===== src/rtl/mem_port_arbiter.sv =====
// Arbitrates instruction-fetch and data requests onto one shared memory port.
// Optional BUSY watchdog is enabled by defining ARB_TIMEOUT_EN.
module mem_port_arbiter #(
    parameter int AW          = 64,
    parameter int TIMEOUT_CYC = 255
) (
    input  logic          clk,
    input  logic          reset,
    input  logic          if_req,
    input  logic [AW-1:0] if_addr,
    output logic          if_ready,
    output logic [31:0]   if_rdata,
    input  logic          d_req,
    input  logic          d_we,
    input  logic [AW-1:0] d_addr,
    input  logic [63:0]   d_wdata,
    output logic          d_ready,
    output logic [63:0]   d_rdata,
    output logic          m_valid,
    output logic          m_we,
    output logic [AW-1:0] m_addr,
    output logic [63:0]   m_wdata,
    input  logic          m_ack,
    input  logic [63:0]   m_rdata,
    output logic          stall,
    output logic          err
);

    localparam logic [2:0] IDLE   = 3'd0;
    localparam logic [2:0] BUSY_I = 3'd1;
    localparam logic [2:0] BUSY_D = 3'd2;
    localparam logic [2:0] RESP_I = 3'd3;
    localparam logic [2:0] RESP_D = 3'd4;

    logic [2:0] state;
    logic       last_grant;
    logic       fetch_hi;
    logic       timeout_hit;
    logic       unused_bits;
    logic       busy;

    assign busy     = (state == BUSY_I) || (state == BUSY_D);
    assign m_valid  = busy;
    assign if_ready = (state == RESP_I);
    assign d_ready  = (state == RESP_D);
    assign stall    = (if_req & ~if_ready) | (d_req & ~d_ready);

`ifdef ARB_TIMEOUT_EN
    localparam int CW = $clog2(TIMEOUT_CYC + 1);

    logic [CW-1:0] busy_cnt;
    logic          err_q;

    // Fires on the last allowed BUSY cycle; a same-cycle ack takes priority.
    assign timeout_hit = busy & ~m_ack & (busy_cnt == CW'(TIMEOUT_CYC - 1));
    assign err         = err_q;
    assign unused_bits = ^if_addr[1:0];

    always_ff @(posedge clk or posedge reset) begin
        if (reset) begin
            busy_cnt <= '0;
            err_q    <= 1'b0;
        end else begin
            err_q <= timeout_hit;
            if (busy)
                busy_cnt <= busy_cnt + 1'b1;
            else
                busy_cnt <= '0;
        end
    end
`else
    assign timeout_hit = 1'b0;
    assign err         = 1'b0;
    assign unused_bits = ^if_addr[1:0] ^ (TIMEOUT_CYC > 0);
`endif

    always_ff @(posedge clk or posedge reset) begin
        if (reset) begin
            state      <= IDLE;
            last_grant <= 1'b1;
            fetch_hi   <= 1'b0;
            m_we       <= 1'b0;
            m_addr     <= '0;
            m_wdata    <= '0;
            if_rdata   <= '0;
            d_rdata    <= '0;
        end else begin
            case (state)
                IDLE: begin
                    // last_grant=1 means data won last, so fetch wins a tie
                    if (if_req && (!d_req || last_grant)) begin
                        state      <= BUSY_I;
                        last_grant <= 1'b0;
                        fetch_hi   <= if_addr[2];
                        m_we       <= 1'b0;
                        m_addr     <= {if_addr[AW-1:3], 3'b000};
                        m_wdata    <= '0;
                    end else if (d_req) begin
                        state      <= BUSY_D;
                        last_grant <= 1'b1;
                        m_we       <= d_we;
                        m_addr     <= d_addr;
                        m_wdata    <= d_wdata;
                    end
                end
                BUSY_I: begin
                    if (m_ack) begin
                        state    <= RESP_I;
                        if_rdata <= fetch_hi ? m_rdata[63:32] : m_rdata[31:0];
                    end else if (timeout_hit) begin
                        state    <= RESP_I;
                        if_rdata <= '0;
                    end
                end
                BUSY_D: begin
                    if (m_ack) begin
                        state   <= RESP_D;
                        d_rdata <= m_we ? 64'h0 : m_rdata;
                    end else if (timeout_hit) begin
                        state   <= RESP_D;
                        d_rdata <= '0;
                    end
                end
                RESP_I:  state <= IDLE;
                RESP_D:  state <= IDLE;
                default: state <= IDLE;
            endcase
        end
    end

endmodule

===== config.mk =====
export PLATFORM = asap7
export DESIGN_NAME = mem_port_arbiter
export DESIGN_NICKNAME = d
export VERILOG_FILES = /design/src/rtl/mem_port_arbiter.sv
export SDC_FILE = /design/constraint.sdc
export NUM_CORES = 1
export LEC_CHECK = 0
export ABC_CLOCK_PERIOD_IN_PS = 1630
export BUFFER_PORTS_ARGS = -buffer_cell BUFx2_ASAP7_75t_R
export CAP_MARGIN = 10
export CORE_ASPECT_RATIO = 1.5
export CORE_UTILIZATION = 40
export CORNER = TC
export CTS_CLUSTER_SIZE = 16
export DETAILED_ROUTE_END_ITERATION = 10
export MAX_ROUTING_LAYER = M5
export PLACE_DENSITY = 0.66
export SYNTH_ARGS = -nofsm -noshare
export SYNTH_HDL_FRONTEND = slang
export SYNTH_SLANG_ARGS = --single-unit

===== constraint.sdc =====
# times in ps, capacitances in fF
create_clock -name clk -period 1630 [get_ports clk]
set_input_delay 244.5 -clock clk [delete_from_list [all_inputs] [get_ports clk]]
set_output_delay 244.5 -clock clk [all_outputs]
set_load 3 [all_outputs]

==> results of run 1 <==
state kept, by name, indices dropped and copies added (netlist names):
name        flops
state           3
m_we            1
m_wdata        64
m_addr         64
last_grant      1
d_rdata        64
if_rdata       32
fetch_hi        1
per-stage QoR:
stage / power [W] / utilization, % / hold slack (ps)
detailed placement: 0.000945 / 49.0 / 69.2
global route: 0.00111 / 50.3 / 70.9
global placement: 0.000940 / 49.0 / 68.1
CTS: 0.00108 / 50.2 / 68.9
floorplan: 0.000816 / - / 64.3
finish: 0.00108 / 50.3 / 69.0
Yosys cell counts, drive strengths merged:
cell,n,area (um2)
OAI21,32,3.73
OR2,33,2.89
XOR2,1,0.160
NAND2,4,0.408
OR4,1,0.102
OA21,202,20.6
AOI21,33,3.85
OA31,93,20.3
AND5,64,7.46
AND4,1,0.102
AND3,65,5.80
AND2,3,0.321
TIELO,1,0.0437
AO21,194,17.7
DFFASRHQN,230,87.2
TIEHI,1,0.0437
OAI22,1,0.146
OR5,1,0.117
INV,234,10.3
BUF,140,12.1
NOR2,1,0.0875
final cells by class:
| cell class | count | area, um2 | area share, % |
|---|---|---|---|
| flip-flops and latches | 230 | 87.2 | 36.2 |
| multi-input cells | 729 | 83.8 | 34.8 |
| repair buffers | 510 | 37.9 | 15.7 |
| inverters | 234 | 10.4 | 4.30 |
| tie cells | 231 | 10.1 | 4.19 |
| well taps | 198 | 5.77 | 2.40 |
| clock buffers | 19 | 5.66 | 2.35 |
| clock inverters | 1 | 0.146 | 0.0605 |
worst min-delay path by stage:
| stage | slack [ps] | endpoint | cells past startpoint | from |
|---|---|---|---|---|
| floorplan | 64 | last_grant | 1 | last_grant |
| global placement | 68 | last_grant | 1 | last_grant |
| detailed placement | 69 | last_grant | 1 | last_grant |
| CTS | 69 | last_grant | 1 | last_grant |
| global route | 71 | last_grant | 1 | last_grant |
| finish | 69 | last_grant | 1 | last_grant |
kinds of logic (layout without fill, tap and decap cells):
family          count (synthesis)  after routing  synth area share [%]
compound gates                555            555                  34.3
other cells                     2            231                0.0452
simple gates                  173            173                  8.94
flops                         230            230                  45.1
buf+inv                       374            764                  11.6
xor+xnor                        1              1                0.0829
report_power, final:
part / switching [W] / total (W) / internal [W]
clock network: 0.0000610 / 0.000135 / 0.0000738
registers: 0.0000311 / 0.000326 / 0.000295
logic: 0.000339 / 0.000616 / 0.000276
routing by layer:
layer | up-vias | global-route usage (%) | wire length (um)
M6 | 0 | - | 0
M2 | 8412 | 24.7 | 1960
M7 | - | - | 0
M1 | 5547 | - | -
M3 | 1312 | 21.6 | 2500
M4 | 231 | 5.87 | 832
M5 | 0 | 3.19 | 253
critical path: stages:
cell,delay (ps)
BUFx2_ASAP7_75t_R,51
INVx3_ASAP7_75t_R,86
OAI22x1_ASAP7_75t_R,32
BUFx2_ASAP7_75t_R,35
==> results by group, run 1 <==
Outcome
  – Outcome: complete, no violations

Global routing
  – Grt ovf: 0
  – Vias in the first global route: 14,177
  – First-pass GRT wire length: 8280 um
  – Maximum number of pins on one net before global-route repair: 131
  – Total global routing track utilization: 14.6%

CTS
  – H-tree lvl count: 1
  – Clock tree from TritonCTS: built
  – Buffer count from post-CTS setup fixing: 0
  – Clock transition at the register clock pins on the worst setup and hold paths after CTS: 15 ps
  – Post-cts repair resize count: 0
  – Clock buffer count from CTS: 18
  – Buffer depth of the longest clock path: 3
  – CTS root buf: BUFx8_ASAP7_75t_R
  – CTS Sinks: 230
  – Clock latency on the worst-skew pair: 86 ps
  – Post-CTS Hold Fix Bufs: 0

Route
  – Total via count after detailed routing: 15,502
  – DRC viols: 0
  – Count of routing violations after the opening detailed-route iteration: 311
  – 1st-pass router iterations: 4
  – Avg WL per Cell: 2.58 um
  – Total length of routed wires: 5550 um
  – Drt via density: 7.20
  – Count of nets left with antenna violations after detail routing: 0

Floorplan
  – Total core area: 479 um2
  – Die outline width: 20.0 um
  – # IOs: 492
  – Number of cell rows: 99
  – Die footprint: 577 um2
  – Initial cell density of the core: 40.4%
  – Height of the die: 28.9 um

Placed design
  – HPWL Detailed: 3850 um
  – Placement Setup Slack: 902 ps
  – Placed insts: 2,131
  – Placement-stage cell area: 235 um2
  – Count of input and output buffers: 488
  – Placer Congestion: 0.627

STA
  – Total count of hold-check failures in the final report: 0
  – Final worst path period share: 45.7%
  – Tightest Pin Transition: 281 ps
  – Fin crit period: 744 ps
  – Number of setup violations in the final report: 0
  – Headroom to the max-slew limit: 12.3%
  – Peak clock frequency supported by timing: 1.34 GHz
  – RSZ-0062 raised after global routing: no
  – Final max-slew violation count: 0
  – Worst setup skew after layout: 7.03 ps
  – Sum of negative setup slack: 0 ps
  – Worst-case setup margin in the final layout: 886 ps

Yosys
  – Post-Synthesis Cells: 1,335
  – Unique masters post-synth: 30
  – Yosys reg bits: 230
  – Number of warnings reported in the yosys synthesis log: 1
  – Synth Cell Area: 193 um2
  – Average size of a mapped cell: 0.145 um2
  – Post-synthesis sequential area ratio: 45.1%

Setup path
  – Crit path to: stall
  – Data arrival time of the worst path: 500 ps
  – Beginning of the worst register-to-register path: state[0]
  – Crit-path max FO: 56
  – Type of the worst setup path: input port to output pin
  – Endpoint type of the worst setup path: output pin
  – Internal reg-to-reg setup slack: 1093 ps
  – Worst EP required: 1386 ps
  – Reg2reg path depth: 5
  – Reg-to-reg critical path endpoint: m_addr[48]
  – Launching instance or port of the critical path: if_req
  – Worst setup SP type: input port

Power
  – Power density over the cells: 4470 nW/um2
  – Peak VDD IR: 1.33 mV
  – Static leakage: 161 nW

Cells and area
  – Share of post-route cells with drive strength above 1: 47.0%
  – Filler cells: 2,460
  – Top library cells by usage in the layout, fill and taps aside: 488 x BUFx2_ASAP7_75t_R, 230 x DFFASRHQNx1_ASAP7_75t_R, 230 x TIEHIx1_ASAP7_75t_R, 229 x INVx1_ASAP7_75t_R, 202 x OA21x2_ASAP7_75t_R
  – Final standard cell area without fillers: 241 um2
  – Synth-to-layout area growth: 24.5%
  – Leading cell type in the layout, fill and taps excluded: BUFx2_ASAP7_75t_R
  – Final standard cell count with taps included and fillers excluded: 2,152
  – Post-layout net count: 2,216
  – Antenna Diode Count: 0

Worst hold path
  – Worst Hold Class: register to register

Job
  – Maxcap violations: 0
(Power assumes the default switching activity.)
==> run 2: changes to the inputs <==
--- a/config.mk
+++ b/config.mk
@@ -5,7 +5,7 @@
 export SDC_FILE = /design/constraint.sdc
 export NUM_CORES = 1
 export LEC_CHECK = 0
-export ABC_CLOCK_PERIOD_IN_PS = 1630
+export ABC_CLOCK_PERIOD_IN_PS = 600
 export BUFFER_PORTS_ARGS = -buffer_cell BUFx2_ASAP7_75t_R
 export CAP_MARGIN = 10
 export CORE_ASPECT_RATIO = 1.5
@@ -14,7 +14,7 @@
 export CTS_CLUSTER_SIZE = 16
 export DETAILED_ROUTE_END_ITERATION = 10
 export MAX_ROUTING_LAYER = M5
-export PLACE_DENSITY = 0.66
+export PLACE_DENSITY = 0.68
 export SYNTH_ARGS = -nofsm -noshare
 export SYNTH_HDL_FRONTEND = slang
 export SYNTH_SLANG_ARGS = --single-unit
==> constraint.sdc (replaced) <==
# times in ps, capacitances in fF
create_clock -name clk -period 600 [get_ports clk]
set_input_delay 90 -clock clk [delete_from_list [all_inputs] [get_ports clk]]
set_output_delay 90 -clock clk [all_outputs]
set_load 3 [all_outputs]
==> results by group, run 2 (same netlist as run 1, synthesis figures left out) <==
Route
  – Highest metal layer used by the detailed router: M5
  – M3 wire length: 2450 um
  – Count of nets left with antenna violations after detail routing: 0
  – Total via count after detailed routing: 15,435
  – 1st-pass router iterations: 6
  – Total length of routed wires: 5490 um
  – Drt via density: 7.17
  – Count of routing violations after the opening detailed-route iteration: 343
  – DRC viols: 0
  – Routed length on M4: 764 um
  – Avg WL per Cell: 2.55 um
  – Length of routed wiring on M2: 2000 um

Placed design
  – Placed insts: 2,132
  – Count of input and output buffers: 488
  – HPWL Detailed: 3900 um
  – Placer Congestion: 0.636

CTS
  – Clock latency on the worst-skew pair: 88 ps
  – H-tree lvl count: 1
  – Buffer count from post-CTS setup fixing: 0
  – Buffer depth of the longest clock path: 3
  – Clock buffer count from CTS: 18
  – Post-CTS Hold Fix Bufs: 0
  – Clock transition at the register clock pins on the worst setup and hold paths after CTS: 14 ps
  – CTS root buf: BUFx8_ASAP7_75t_R
  – Post-cts repair resize count: 0
  – Clock tree from TritonCTS: built
  – CTS Sinks: 230

Floorplan
  – # IOs: 492
  – Die footprint: 577 um2
  – Die outline width: 20.0 um
  – Total core area: 479 um2
  – Number of cell rows: 99
  – Initial cell density of the core: 40.4%
  – Height of the die: 28.9 um

Setup path
  – Type of the worst setup path: register to output pin
  – Critical-path top delay cell: DFFASRHQNx1_ASAP7_75t_R
  – Worst path max stage delay: 92 ps
  – List of cells traversed by the critical path: INVx2 > BUFx3 > AND3x1 > OAI22x1 > BUFx2
  – Worst setup SP type: register
  – Crit-path max FO: 65
  – Endpoint type of the worst setup path: output pin
  – CP Buf/Inv Count: 3
  – CP delay by family, top: buffers and inverters
  – Worst EP required: 510 ps
  – Data arrival time of the worst path: 359 ps

Cells and area
  – Post-layout net count: 2,216
  – Final standard cell count with taps included and fillers excluded: 2,152
  – Synth-to-layout area growth: 24.6%
  – Leading cell type in the layout, fill and taps excluded: BUFx2_ASAP7_75t_R
  – Register Area: 87.2 um2
  – Top library cells by usage in the layout, fill and taps aside: 488 x BUFx2_ASAP7_75t_R, 230 x DFFASRHQNx1_ASAP7_75t_R, 230 x TIEHIx1_ASAP7_75t_R, 229 x INVx1_ASAP7_75t_R, 202 x OA21x2_ASAP7_75t_R
  – Largest registers: d_rdata x64, m_addr x64, m_wdata x64
  – Antenna Diode Count: 0
  – Filler cells: 2,464
  – Multi-input logic area: 83.8 um2
  – Share of post-route cells with drive strength above 1: 47.0%

Power
  – Portion of total power attributed to combinational logic: 57.5%
  – Relative contribution of sequential cells to total power: 30.1%
  – Net Sw Power: 0.00117 W
  – Fraction of power consumed by the clock network: 12.4%
  – Peak VDD IR: 3.38 mV
  – Internal power of the cells: 0.00174 W
  – Static leakage: 161 nW
  – Power density over the cells: 12,100 nW/um2
  – Switch share: 40.2%

STA
  – Sum of negative setup slack: 0 ps
  – Total count of hold-check failures in the final report: 0
  – Number of setup violations in the final report: 0
  – Tightest Pin Transition: 234 ps
  – Final worst path period share: 74.8%
  – Fin crit period: 449 ps
  – Final max-slew violation count: 0
  – RSZ-0062 raised after global routing: no
  – Headroom to the max-slew limit: 26.8%
  – Peak clock frequency supported by timing: 2.23 GHz
  – Worst setup skew after layout: 9.38 ps

Global routing
  – Vias in the first global route: 14,188
  – Grt ovf: 0
  – First-pass GRT wire length: 8230 um
  – Total global routing track utilization: 14.5%
  – Maximum number of pins on one net before global-route repair: 103

Outcome
  – Outcome: complete, no violations

Worst hold path
  – Worst Hold Class: input port to register

Job
  – Maxcap violations: 0
## run 2: changes by cell type in the layout (fill, tap and decap cells not counted)
cell,previous run,this run
BUFx6f_ASAP7_75t_R,1,7
BUFx3_ASAP7_75t_R,20,15
BUFx16f_ASAP7_75t_R,16,15
BUFx24_ASAP7_75t_R,1,0
CKINVDCx11_ASAP7_75t_R,0,1
INVx4_ASAP7_75t_R,1,0
INVx6_ASAP7_75t_R,0,1
## run 2: area by class of cell
type	count	share of cell area [%]
flip-flops and latches	230	36.2
multi-input cells	729	34.8
repair buffers	510	15.7
inverters	234	4.31
tie cells	231	4.19
well taps	198	2.40
clock buffers	18	2.21
clock inverters	2	0.218
## run 2: power by group through the flow
stage	logic [W]	registers, W	clock network, W
finish	0.00168	0.000880	0.000362
global route	0.00175	0.000890	0.000380
CTS	0.00168	0.000881	0.000367
detailed placement	0.00168	0.000890	0
global placement	0.00167	0.000887	0
floorplan	0.00133	0.000879	0
## run 2: final timing paths
kind	from	endpoint	slack (ps)	depth (start not counted)
worst max-delay path	state[1]	stall	151	5
worst min-delay path	m_rdata[26]	if_rdata[26]	24	3
worst max register to register	state[1]	m_wdata[3]	167	4
worst min register to register	last_grant	last_grant	67	1
max in group asynchronous	reset	d_rdata[52]	416	3
min in group asynchronous	reset	d_rdata[35]	32	2
## run 2: worst register-to-register path: stages (launching register included)
cell	delay, ps
DFFASRHQNx1_ASAP7_75t_R	92
AND3x4_ASAP7_75t_R	85
NAND2x2_ASAP7_75t_R	96
BUFx6f_ASAP7_75t_R	55
OA21x2_ASAP7_75t_R	81
## run 2: metrics by stage
stage | cell area [um2] | worst slack (ps) | util, % | hold WS, ps | total power, W
global route | 241 | 135 | 50.3 | 17.5 | 0.00302
CTS | 241 | 143 | 50.3 | 19.6 | 0.00293
detailed placement | 235 | 182 | 49.1 | 68.2 | 0.00257
global placement | 235 | 187 | 49.1 | 67.7 | 0.00255
finish | 241 | 151 | 50.3 | 24.4 | 0.00292
floorplan | 204 | 71.9 | - | 64.3 | 0.00221
## run 2: routing by layer
metal	up-vias	track usage, %
M4	222	5.06
M3	1216	21.0
M6	0	-
M1	5547	-
M5	0	3.45
M2	8450	25.5
M7	-	-
